## src/rtl/toggle_cover_pkg.sv

```systemverilog
// Shared types and width helpers for the toggle-cover reporter.
package toggle_cover_pkg;

  typedef enum logic {
    IDLE = 1'b0,
    SEND = 1'b1
  } state_t;

  function automatic int unsigned idx_w(input int unsigned total);
    return (total < 2) ? 1 : $clog2(total);
  endfunction

  function automatic int unsigned cnt_w(input int unsigned width);
    return $clog2(width + 1);
  endfunction

  // Width of a bit position inside a WIDTH-bit vector (at least 1).
  function automatic int unsigned pos_w(input int unsigned width);
    return (width < 2) ? 1 : $clog2(width);
  endfunction

endpackage

```

## src/rtl/toggle_cover_prio_enc.sv

```systemverilog
// Combinational lowest-set-bit encoder used to pick the next pending cover point.
module toggle_cover_prio_enc
  import toggle_cover_pkg::*;
#(
  parameter int unsigned WIDTH = 42
) (
  input  logic [WIDTH-1:0]        vector,
  output logic                    any,
  output logic [pos_w(WIDTH)-1:0] pos
);

  localparam int unsigned POS_W = pos_w(WIDTH);

  // Scan from the top so the lowest set bit is the last (winning) assignment.
  always_comb begin
    any = |vector;
    pos = '0;
    for (int i = int'(WIDTH) - 1; i >= 0; i--) begin
      if (vector[i]) pos = POS_W'(i);
    end
  end

endmodule

```

## src/rtl/toggle_cover_reporter.sv

```systemverilog
// Toggle-cover hit sink: sticky/pending bitmaps streamed out as global indices.
// Optional macro TOGGLE_COVER_DEDUP_EN reports each point only once until clear/reset.
module toggle_cover_reporter
  import toggle_cover_pkg::*;
#(
  parameter int unsigned WIDTH       = 42,
  parameter int unsigned COVER_INDEX = 0,
  parameter int unsigned COVER_TOTAL = 8940,
  parameter int unsigned IDX_W       = idx_w(COVER_TOTAL)
) (
  input  logic                    clock,
  input  logic                    reset,
  input  logic                    cover_en,
  input  logic [WIDTH-1:0]        valid,
  input  logic                    clear,
  output logic                    out_valid,
  input  logic                    out_ready,
  output logic [IDX_W-1:0]        out_index,
  output logic [cnt_w(WIDTH)-1:0] hit_count,
  output logic                    busy
);

  localparam int unsigned CNT_W = cnt_w(WIDTH);
  localparam int unsigned POS_W = pos_w(WIDTH);

  if (COVER_INDEX + WIDTH > COVER_TOTAL) begin : g_range_err
    $error("toggle_cover_reporter: COVER_INDEX + WIDTH exceeds COVER_TOTAL");
  end

  state_t             state, state_next;
  logic [WIDTH-1:0]   sticky, sticky_next;
  logic [WIDTH-1:0]   pending, pending_next;
  logic [POS_W-1:0]   sel_pos, sel_pos_next;
  logic               out_valid_next;
  logic [IDX_W-1:0]   out_index_next;
  logic [CNT_W-1:0]   hit_count_next;
  logic               busy_next;

  logic               enc_any;
  logic [POS_W-1:0]   enc_pos;
  logic [WIDTH-1:0]   hit;
  logic [WIDTH-1:0]   set_mask;
  logic [WIDTH-1:0]   release_mask;
  logic               handshake;
  logic [CNT_W-1:0]   popcnt;

  toggle_cover_prio_enc #(
    .WIDTH (WIDTH)
  ) u_prio_enc (
    .vector (pending),
    .any    (enc_any),
    .pos    (enc_pos)
  );

  // Next-state, bitmap and output computation.
  always_comb begin
    state_next     = state;
    sticky_next    = sticky;
    pending_next   = pending;
    sel_pos_next   = sel_pos;
    out_valid_next = out_valid;
    out_index_next = out_index;
    release_mask   = '0;

    hit       = cover_en ? valid : '0;
    handshake = (state == SEND) && out_valid && out_ready;

`ifdef TOGGLE_COVER_DEDUP_EN
    set_mask = hit & ~sticky;
`else
    set_mask = hit;
`endif

    popcnt = '0;
    for (int i = 0; i < int'(WIDTH); i++) begin
      popcnt = popcnt + CNT_W'(sticky[i]);
    end
    hit_count_next = popcnt;

    case (state)
      IDLE: begin
        if (enc_any) begin
          sel_pos_next   = enc_pos;
          out_index_next = IDX_W'(COVER_INDEX) + IDX_W'(enc_pos);
          out_valid_next = 1'b1;
          state_next     = SEND;
        end
      end
      SEND: begin
        if (handshake) begin
          release_mask   = WIDTH'(1) << sel_pos;
          out_valid_next = 1'b0;
          state_next     = IDLE;
        end
      end
      default: state_next = IDLE;
    endcase

    // A new hit re-arms a point in the same cycle its report is accepted.
    sticky_next  = sticky | hit;
    pending_next = (pending & ~release_mask) | set_mask;

    if (clear) begin
      sticky_next    = '0;
      pending_next   = '0;
      hit_count_next = '0;
      out_valid_next = 1'b0;
      state_next     = IDLE;
    end

    busy_next = (pending_next != '0) || out_valid_next;
  end

  always_ff @(posedge clock or posedge reset) begin
    if (reset) begin
      state     <= IDLE;
      sticky    <= '0;
      pending   <= '0;
      sel_pos   <= '0;
      out_valid <= 1'b0;
      out_index <= '0;
      hit_count <= '0;
      busy      <= 1'b0;
    end else begin
      state     <= state_next;
      sticky    <= sticky_next;
      pending   <= pending_next;
      sel_pos   <= sel_pos_next;
      out_valid <= out_valid_next;
      out_index <= out_index_next;
      hit_count <= hit_count_next;
      busy      <= busy_next;
    end
  end

endmodule
```

## config.mk

```make
export PLATFORM = ihp-sg13g2
export DESIGN_NAME = toggle_cover_reporter
export DESIGN_NICKNAME = d
export VERILOG_FILES = /design/src/rtl/toggle_cover_pkg.sv /design/src/rtl/toggle_cover_prio_enc.sv /design/src/rtl/toggle_cover_reporter.sv
export SDC_FILE = /design/constraint.sdc
export NUM_CORES = 1
export LEC_CHECK = 0
export BUFFER_PORTS_ARGS = -buffer_cell sg13g2_buf_2
export CORE_MARGIN = 30
export CORE_UTILIZATION = 40
export CTS_BUF_LIST = sg13g2_buf_16
export DETAILED_ROUTE_END_ITERATION = 16
export SLEW_MARGIN = 5
export SYNTH_ARGS = -nofsm -noshare
export SYNTH_HDL_FRONTEND = slang
export SYNTH_HIERARCHICAL = 1
export SYNTH_SLANG_ARGS = --single-unit
```

## constraint.sdc

```tcl
create_clock -name clock -period 6.4 [get_ports clock]
set_input_delay 0.96 -clock clock [delete_from_list [all_inputs] [get_ports clock]]
set_output_delay 0.96 -clock clock [all_outputs]
set_load 0.05 [all_outputs]
```

==> flow_metrics.env, run 1 <==
export IMPL_status="finished, violations left"
export IMPL_violations="max-fanout violations"
export IMPL_postCtsHoldBufs=0
export IMPL_path_buf_inv=1
export IMPL_r2r_setup_slack_ns=3.34
export IMPL_synthDistinctLibCells=37
export IMPL_end_kind="flip-flop"
export IMPL_worst_path_max_delay_cell="xor2_1"
export IMPL_swShare_pct=31.7
export IMPL_slew_viol_final=0
export IMPL_globalRouteOverflowTotal=0
export IMPL_cts_clk_slew_worst_paths_ns=0.03
export IMPL_wl_metal4_um=908
export IMPL_p_seq_share_pct=39.6
export IMPL_cp_common_cell="xnor2_1"
export IMPL_dr_pass1_iters=5
export IMPL_crit_family="simple AND/OR/NAND/NOR gates"
export IMPL_min_to="sticky[24]$_DFF_PP0_"
export IMPL_crit_arrival_ns=3.15
export IMPL_io_pin_count=69
export IMPL_max_freq_mhz=327
export IMPL_multi_input_area_um2=6580
export IMPL_rsz0062_at_grt="no"
export IMPL_grt_max_degree=17
export IMPL_totalWireLength_um=27500
export IMPL_hp_start="sticky[24]$_DFF_PP0_"
export IMPL_cts_buffers_inserted=17
export IMPL_cts_buffer_depth=2
export IMPL_yosys_top_cells_area="dfrbpq_1 40%, a21oi_1 9.8%, xnor2_1 7.1%"
export IMPL_coreArea_um2=30300
export IMPL_chipHeight_um=235
export IMPL_grt_use_total_pct=6.70
export IMPL_metal3_wirelength_um=11900
export IMPL_wl_per_cell_um=28.8
export IMPL_n_fill_cell=1870
export IMPL_cts_tree="done"
export IMPL_htreeDepth=4
export IMPL_routed_via_density=6.67
export IMPL_final_hold_viol_count=0
export IMPL_ir_worst_vdd_uv=9970
export IMPL_fin_ws_ns=3.34
export IMPL_worstSetupPathType="flip-flop to flip-flop"
export IMPL_initial_core_util_pct=40.2
export IMPL_fin_total_pwr_mw=2.37
export IMPL_post_place_ws_ns=3.36
export IMPL_cts_sinks=99
export IMPL_ys_seq_area_share_pct=39.8
export IMPL_setup_violations=0
export IMPL_cp_slowest_stage_delay_ns=0.37
export IMPL_wl_metal2_um=14600
export IMPL_cts_root_buf="buf_16"
export IMPL_grt_first_pass_wirelength_um=42100
export IMPL_fin_crit_sh_pct=47.8
export IMPL_hold_worst_slack_ns=0.319
export IMPL_drv_fanout=1
export IMPL_setup_tns_ns=0
export IMPL_worstMarginPinSlew_ns=0.430
export IMPL_power_internal_mw=1.62
export IMPL_maxCapViolCount=0
export IMPL_instances_no_fill=956
export IMPL_cp_start_kind="flip-flop"
export IMPL_gp_congestion=0.494
export IMPL_rr_startpoint="sticky[37]$_DFF_PP0_"
export IMPL_postSynthCellCount=871
export IMPL_max_slew_margin_pct=82.9
export IMPL_first_global_vias=6269
export IMPL_ff2ff_path_depth=15
export IMPL_fin_nets=992
export IMPL_synth_top_area_share_pct=39.8
export IMPL_die_x_um=235
export IMPL_cts_resized=0
export IMPL_clockPowerShare_pct=24.6
export IMPL_leakage_nw=1110
export IMPL_clk_latency_ns=0.22
export IMPL_cts_setup_buffers=0
export IMPL_drive_gt1_share_pct=9.41
export IMPL_holdPathStages=2
export IMPL_synth_area_per_cell_um2=14.0
export IMPL_design_area_um2=13500
export IMPL_yosysWarnings=4
export IMPL_yosys_area_top_type="dfrbpq_1"
export IMPL_io_buffers=60
export IMPL_tapCellCount=0
export IMPL_drtIter0Drc=400
export IMPL_p_switching_mw=0.749
export IMPL_power_share_combinational_pct=35.8
export IMPL_worstPathRequired_ns=6.50
export IMPL_period_needed_ns=3.06
export IMPL_post_route_drc_count=0
export IMPL_finalCoreUtilization_pct=44.6
export IMPL_synth_seq_cells=99
export IMPL_placed_cell_area_um2=12700
export IMPL_grt_antenna_before_repair=0
export IMPL_rows=46
export IMPL_finClkSkew_ns=0.0111
export IMPL_area_growth_pct=10.9
export IMPL_vias=6375
export IMPL_n_antenna_cell=0
export IMPL_die_area_um2=55000
export IMPL_r2r_end="hit_count[4]$_DFF_PP0_"
export IMPL_worstHoldPathType="flip-flop to flip-flop"
export IMPL_layout_area_seq_um2=4850
export IMPL_path_cells="xnor2_1 > xnor2_1 > xor2_1 > a21oi_1 > nor2_1 > xnor2_1 > buf_1 > o21ai_1 > a22oi_1 > nor4_2 > or4_1 > nor4_2 > nand2_2 > a221oi_1 > nand3b_1"
export IMPL_syn_area_um2=12200
export IMPL_powerDensity_nw_per_um2=175
export IMPL_crit_fanout=8
export IMPL_dp_cells=926
export IMPL_antenna_left=0
export IMPL_hpwl_um=22400
==> registers in the layout, summed over array words and instances, names as in the netlist <==
signal,count
pending,42
sticky,42
hit_count,6
sel_pos,6
busy,1
out_valid,1
state,1
==> worst max path at each step <==
stage	cells past startpoint	to	slack, ns	start
finish	15	hit_count[4]$_DFF_PP0_	3.34	sticky[37]$_DFF_PP0_
global route	15	hit_count[5]$_DFF_PP0_	3.07	sticky[35]$_DFF_PP0_
CTS	15	hit_count[4]$_DFF_PP0_	3.34	sticky[35]$_DFF_PP0_
detailed placement	15	hit_count[4]$_DFF_PP0_	3.36	sticky[35]$_DFF_PP0_
global placement	16	hit_count[4]$_DFF_PP0_	3.44	sticky[3]$_DFF_PP0_
floorplan	1	busy$_DFF_PP0_	3.53	reset
==> cell usage in the layout (no fill, tap or decap), drive strengths merged <==
cell and count:
a21oi 131, buf 120, dfrbpq 99, o21ai 90, nand2 84, inv 73, xnor2 60, nor2 57
nor3 36, nor4 32, nand3 25, nand2b 17, nand4 13, and2 12, a21o 12, xor2 11
a221oi 11, or2 11, mux2 10, nor2b 9, a22oi 8, tielo 8, and3 7, nand3b 6
or4 5, and4 5, or3 4
==> cell type report <==
class / count / area share [%]
Timing Repair Buffer: 103 / 6.34
Sequential cell: 99 / 35.9
Tie cell: 8 / 0.430
Clock buffer: 17 / 5.71
Multi-Input combinational cell: 656 / 48.7
Clock inverter: 13 / 0.524
Inverter: 60 / 2.42
==> kinds of logic (layout without fill, tap and decap cells) <==
family,after synthesis,in the layout,synth area share [%]
multiplexers,10,10,1.49
flip-flops,99,99,39.8
AND/OR/NAND/NOR,323,323,24.3
XOR/XNOR,71,71,8.46
AO/OA/AOI/OAI,252,252,19.7
buffers and inverters,115,193,6.18
other,1,8,0.0596
==> layer usage <==
metal | GRT usage, % | part of all wire, % | vias up
Metal5 | 0 | 0.091 | -
Metal4 | 0.135 | 3.3 | 2
Metal2 | 16.8 | 53 | 2977
Metal3 | 10.6 | 43 | 143
Metal1 | - | - | 3253
==> power by group through the flow <==
stage | logic (mW) | registers (mW) | clock network (mW)
3_3_place_gp | 0.829 | 0.942 | 0
2_1_floorplan | 0.665 | 0.959 | 0
6_report | 0.849 | 0.936 | 0.582
5_1_grt | 0.940 | 0.941 | 0.610
3_5_place_dp | 0.837 | 0.943 | 0
4_1_cts | 0.840 | 0.936 | 0.588
==> worst register-to-register path, stage by stage, from the launching register on <==
cell	delay [ns]
dfrbpq_1	0.21
xnor2_1	0.11
xnor2_1	0.25
xor2_1	0.37
a21oi_1	0.16
nor2_1	0.27
xnor2_1	0.17
buf_1	0.19
o21ai_1	0.14
a22oi_1	0.19
nor4_2	0.09
or4_1	0.20
nor4_2	0.21
nand2_2	0.11
a221oi_1	0.16
nand3b_1	0.10
==> synthesized netlist by cell type, drive strengths merged <==
cell / instances
nand2: 84
mux2: 10
or2: 11
or4: 5
nor2: 57
nand3: 25
nor3: 36
inv: 60
a221oi: 11
and4: 5
buf: 55
o21ai: 90
or3: 4
xnor2: 60
nor2b: 9
a22oi: 8
xor2: 11
and2: 12
a21oi: 131
nand2b: 17
a21o: 12
nand3b: 6
nor4: 32
nand4: 13
dfrbpq: 99
tielo: 1
and3: 7
Note: power is estimated with default switching activity, not from simulation.
==> inputs of run 2 (changes only) <==
- clock period: 6.4 -> 2.7 ns (I/O delays scaled with it)
==> flow_metrics.env, run 2 (synthesized netlist as in run 1, its figures left out) <==
export IMPL_fin_crit_sh_pct=102
export IMPL_initial_core_util_pct=40.2
export IMPL_final_hold_viol_count=0
export IMPL_io_buffers=60
export IMPL_vias=6705
export IMPL_hp_start="sticky[35]$_DFF_PP0_"
export IMPL_cp_startpoint="sticky[29]$_DFF_PP0_"
export IMPL_r2r_setup_slack_ns=-0.05
export IMPL_dr_pass1_iters=7
export IMPL_ir_worst_vdd_uv=5670
export IMPL_worstHoldPathType="flip-flop to flip-flop"
export IMPL_worstPathRequired_ns=2.80
export IMPL_totalWireLength_um=28300
export IMPL_routed_via_density=6.34
export IMPL_rr_startpoint="sticky[29]$_DFF_PP0_"
export IMPL_drive_gt1_share_pct=11.5
export IMPL_leakage_nw=1060
export IMPL_postCtsHoldBufs=0
export IMPL_setup_violations=3
export IMPL_finalCoreUtilization_pct=47.5
export IMPL_io_pin_count=69
export IMPL_period_needed_ns=2.75
export IMPL_post_place_ws_ns=-0.146
export IMPL_area_growth_pct=18.2
export IMPL_first_global_vias=6423
export IMPL_cts_root_buf="buf_16"
export IMPL_power_internal_mw=4.15
export IMPL_die_area_um2=55000
export IMPL_powerDensity_nw_per_um2=421
export IMPL_antenna_left=0
export IMPL_grt_max_degree=17
export IMPL_die_x_um=235
export IMPL_worstSetupPathType="flip-flop to flip-flop"
export IMPL_drv_fanout=1
export IMPL_cts_buffers_inserted=17
export IMPL_cp_start_kind="flip-flop"
export IMPL_grt_use_total_pct=6.74
export IMPL_cts_tree="done"
export IMPL_crit_arrival_ns=2.85
export IMPL_max_slew_margin_pct=84.4
export IMPL_htreeDepth=4
export IMPL_clk_latency_ns=0.22
export IMPL_globalRouteOverflowTotal=0
export IMPL_crit_fanout=4
export IMPL_slew_viol_final=0
export IMPL_maxCapViolCount=0
export IMPL_post_route_drc_count=0
export IMPL_top_regs="pending (42), sticky (42)"
export IMPL_worstMarginPinSlew_ns=0.392
export IMPL_swShare_pct=31.5
export IMPL_n_fill_cell=1857
export IMPL_violations="max-fanout violations, negative setup slack"
export IMPL_fin_nets=1093
export IMPL_hpwl_um=22600
export IMPL_rsz0062_at_grt="yes"
export IMPL_tapCellCount=0
export IMPL_p_seq_share_pct=36.5
export IMPL_cts_clk_slew_worst_paths_ns=0.03
export IMPL_layout_common_cells="129 x a21oi_1, 127 x buf_1, 95 x dfrbpq_1, 90 x o21ai_1, 83 x nand2_1"
export IMPL_max_freq_mhz=364
export IMPL_wl_per_cell_um=26.8
export IMPL_rows=46
export IMPL_chipHeight_um=235
export IMPL_gp_congestion=0.499
export IMPL_grt_antenna_before_repair=0
export IMPL_cts_buffer_depth=2
export IMPL_p_switching_mw=1.91
export IMPL_grt_first_pass_wirelength_um=42700
export IMPL_drtIter0Drc=369
export IMPL_coreArea_um2=30300
export IMPL_cts_sinks=99
export IMPL_n_antenna_cell=0
export IMPL_fin_total_pwr_mw=6.06
export IMPL_finClkSkew_ns=0.00285
export IMPL_clockPowerShare_pct=22.5
export IMPL_end_kind="flip-flop"
export IMPL_status="finished, violations left"
export IMPL_power_share_combinational_pct=40.9
export IMPL_final_common_cell="a21oi_1"
export IMPL_fin_ws_ns=-0.0455
-- run 2: cell count changes in the layout (fill, tap and decap cells not counted), moves of 2 or more --
cell	before	now
buf_8	0	2
buf_2	60	74
nor4_2	4	9
nor3_1	32	30
nor4_1	28	23
dfrbpq_1	99	95
a21oi_2	0	2
dfrbpq_2	0	4
buf_1	43	127
a21oi_1	131	129
nor3_2	4	6
-- run 2: what timing repair did --
action                                  CTS  global route
setup buffers                            19            37
gates resized for setup                   7            14
endpoints found under the hold margin     0             0
endpoints found under the setup margin    4             4
pin swaps                                17            46
-- run 2: area by class of cell --
class / count / area (µm²) / share of cell area [%]
Timing Repair Buffer: 204 / 1650 / 11.5
Tie cell: 8 / 58.1 / 0.403
Clock inverter: 13 / 70.8 / 0.491
Sequential cell: 99 / 4860 / 33.7
Multi-Input combinational cell: 656 / 6660 / 46.3
Inverter: 60 / 327 / 2.27
Clock buffer: 17 / 771 / 5.36
-- run 2: worst paths after layout --
kind,endpoint,depth (start not counted)
max,hit_count[5]$_DFF_PP0_,18
min,sticky[35]$_DFF_PP0_,2
max reg2reg,hit_count[5]$_DFF_PP0_,18
min reg2reg,sticky[35]$_DFF_PP0_,2
max in group asynchronous,pending[4]$_DFF_PP0_,5
min in group asynchronous,sticky[20]$_DFF_PP0_,3
-- run 2: critical path, stage by stage (launching register included) --
cell	delay [ns]
dfrbpq_2	0.20
xnor2_1	0.12
buf_2	0.12
xnor2_1	0.15
xnor2_1	0.22
nor4_1	0.10
nor4_2	0.20
a21o_2	0.17
nand3_1	0.14
a221oi_1	0.23
or2_1	0.15
buf_2	0.09
nor2_1	0.03
a21o_1	0.13
nor4_2	0.20
buf_1	0.12
a21oi_2	0.07
o21ai_1	0.09
and2_1	0.09
-- run 2: routing by layer --
metal	up-vias	part of all wire, %	wire length [µm]	GRT usage (%)
Metal2	3067	54	15300	17.2
Metal4	2	3.9	1110	0.0794
Metal5	-	0.17	48	0
Metal3	181	42	11900	10.4
Metal1	3455	-	-	-
-- run 2: metrics by stage --
stage | hold WS [ns] | cells | cell area [µm²] | setup TNS, ns
global route | 0.319 | 1057 | 14400 | -0.852
detailed placement | 0.311 | 971 | 13000 | -0.451
global placement | 0.306 | 971 | 13000 | -0.0468
CTS | 0.319 | 1020 | 14000 | -0.0572
finish | 0.307 | 1057 | 14400 | -0.107
floorplan | 0.288 | 878 | 12200 | -0.0847
-- run 2: power by group through the flow --
stage | sequential (mW) | combinational [mW] | clock (mW)
floorplan | 2.27 | 1.59 | 0
global placement | 2.23 | 2.09 | 0
detailed placement | 2.23 | 2.13 | 0
CTS | 2.21 | 2.23 | 1.39
global route | 2.22 | 2.72 | 1.44
finish | 2.21 | 2.48 | 1.37
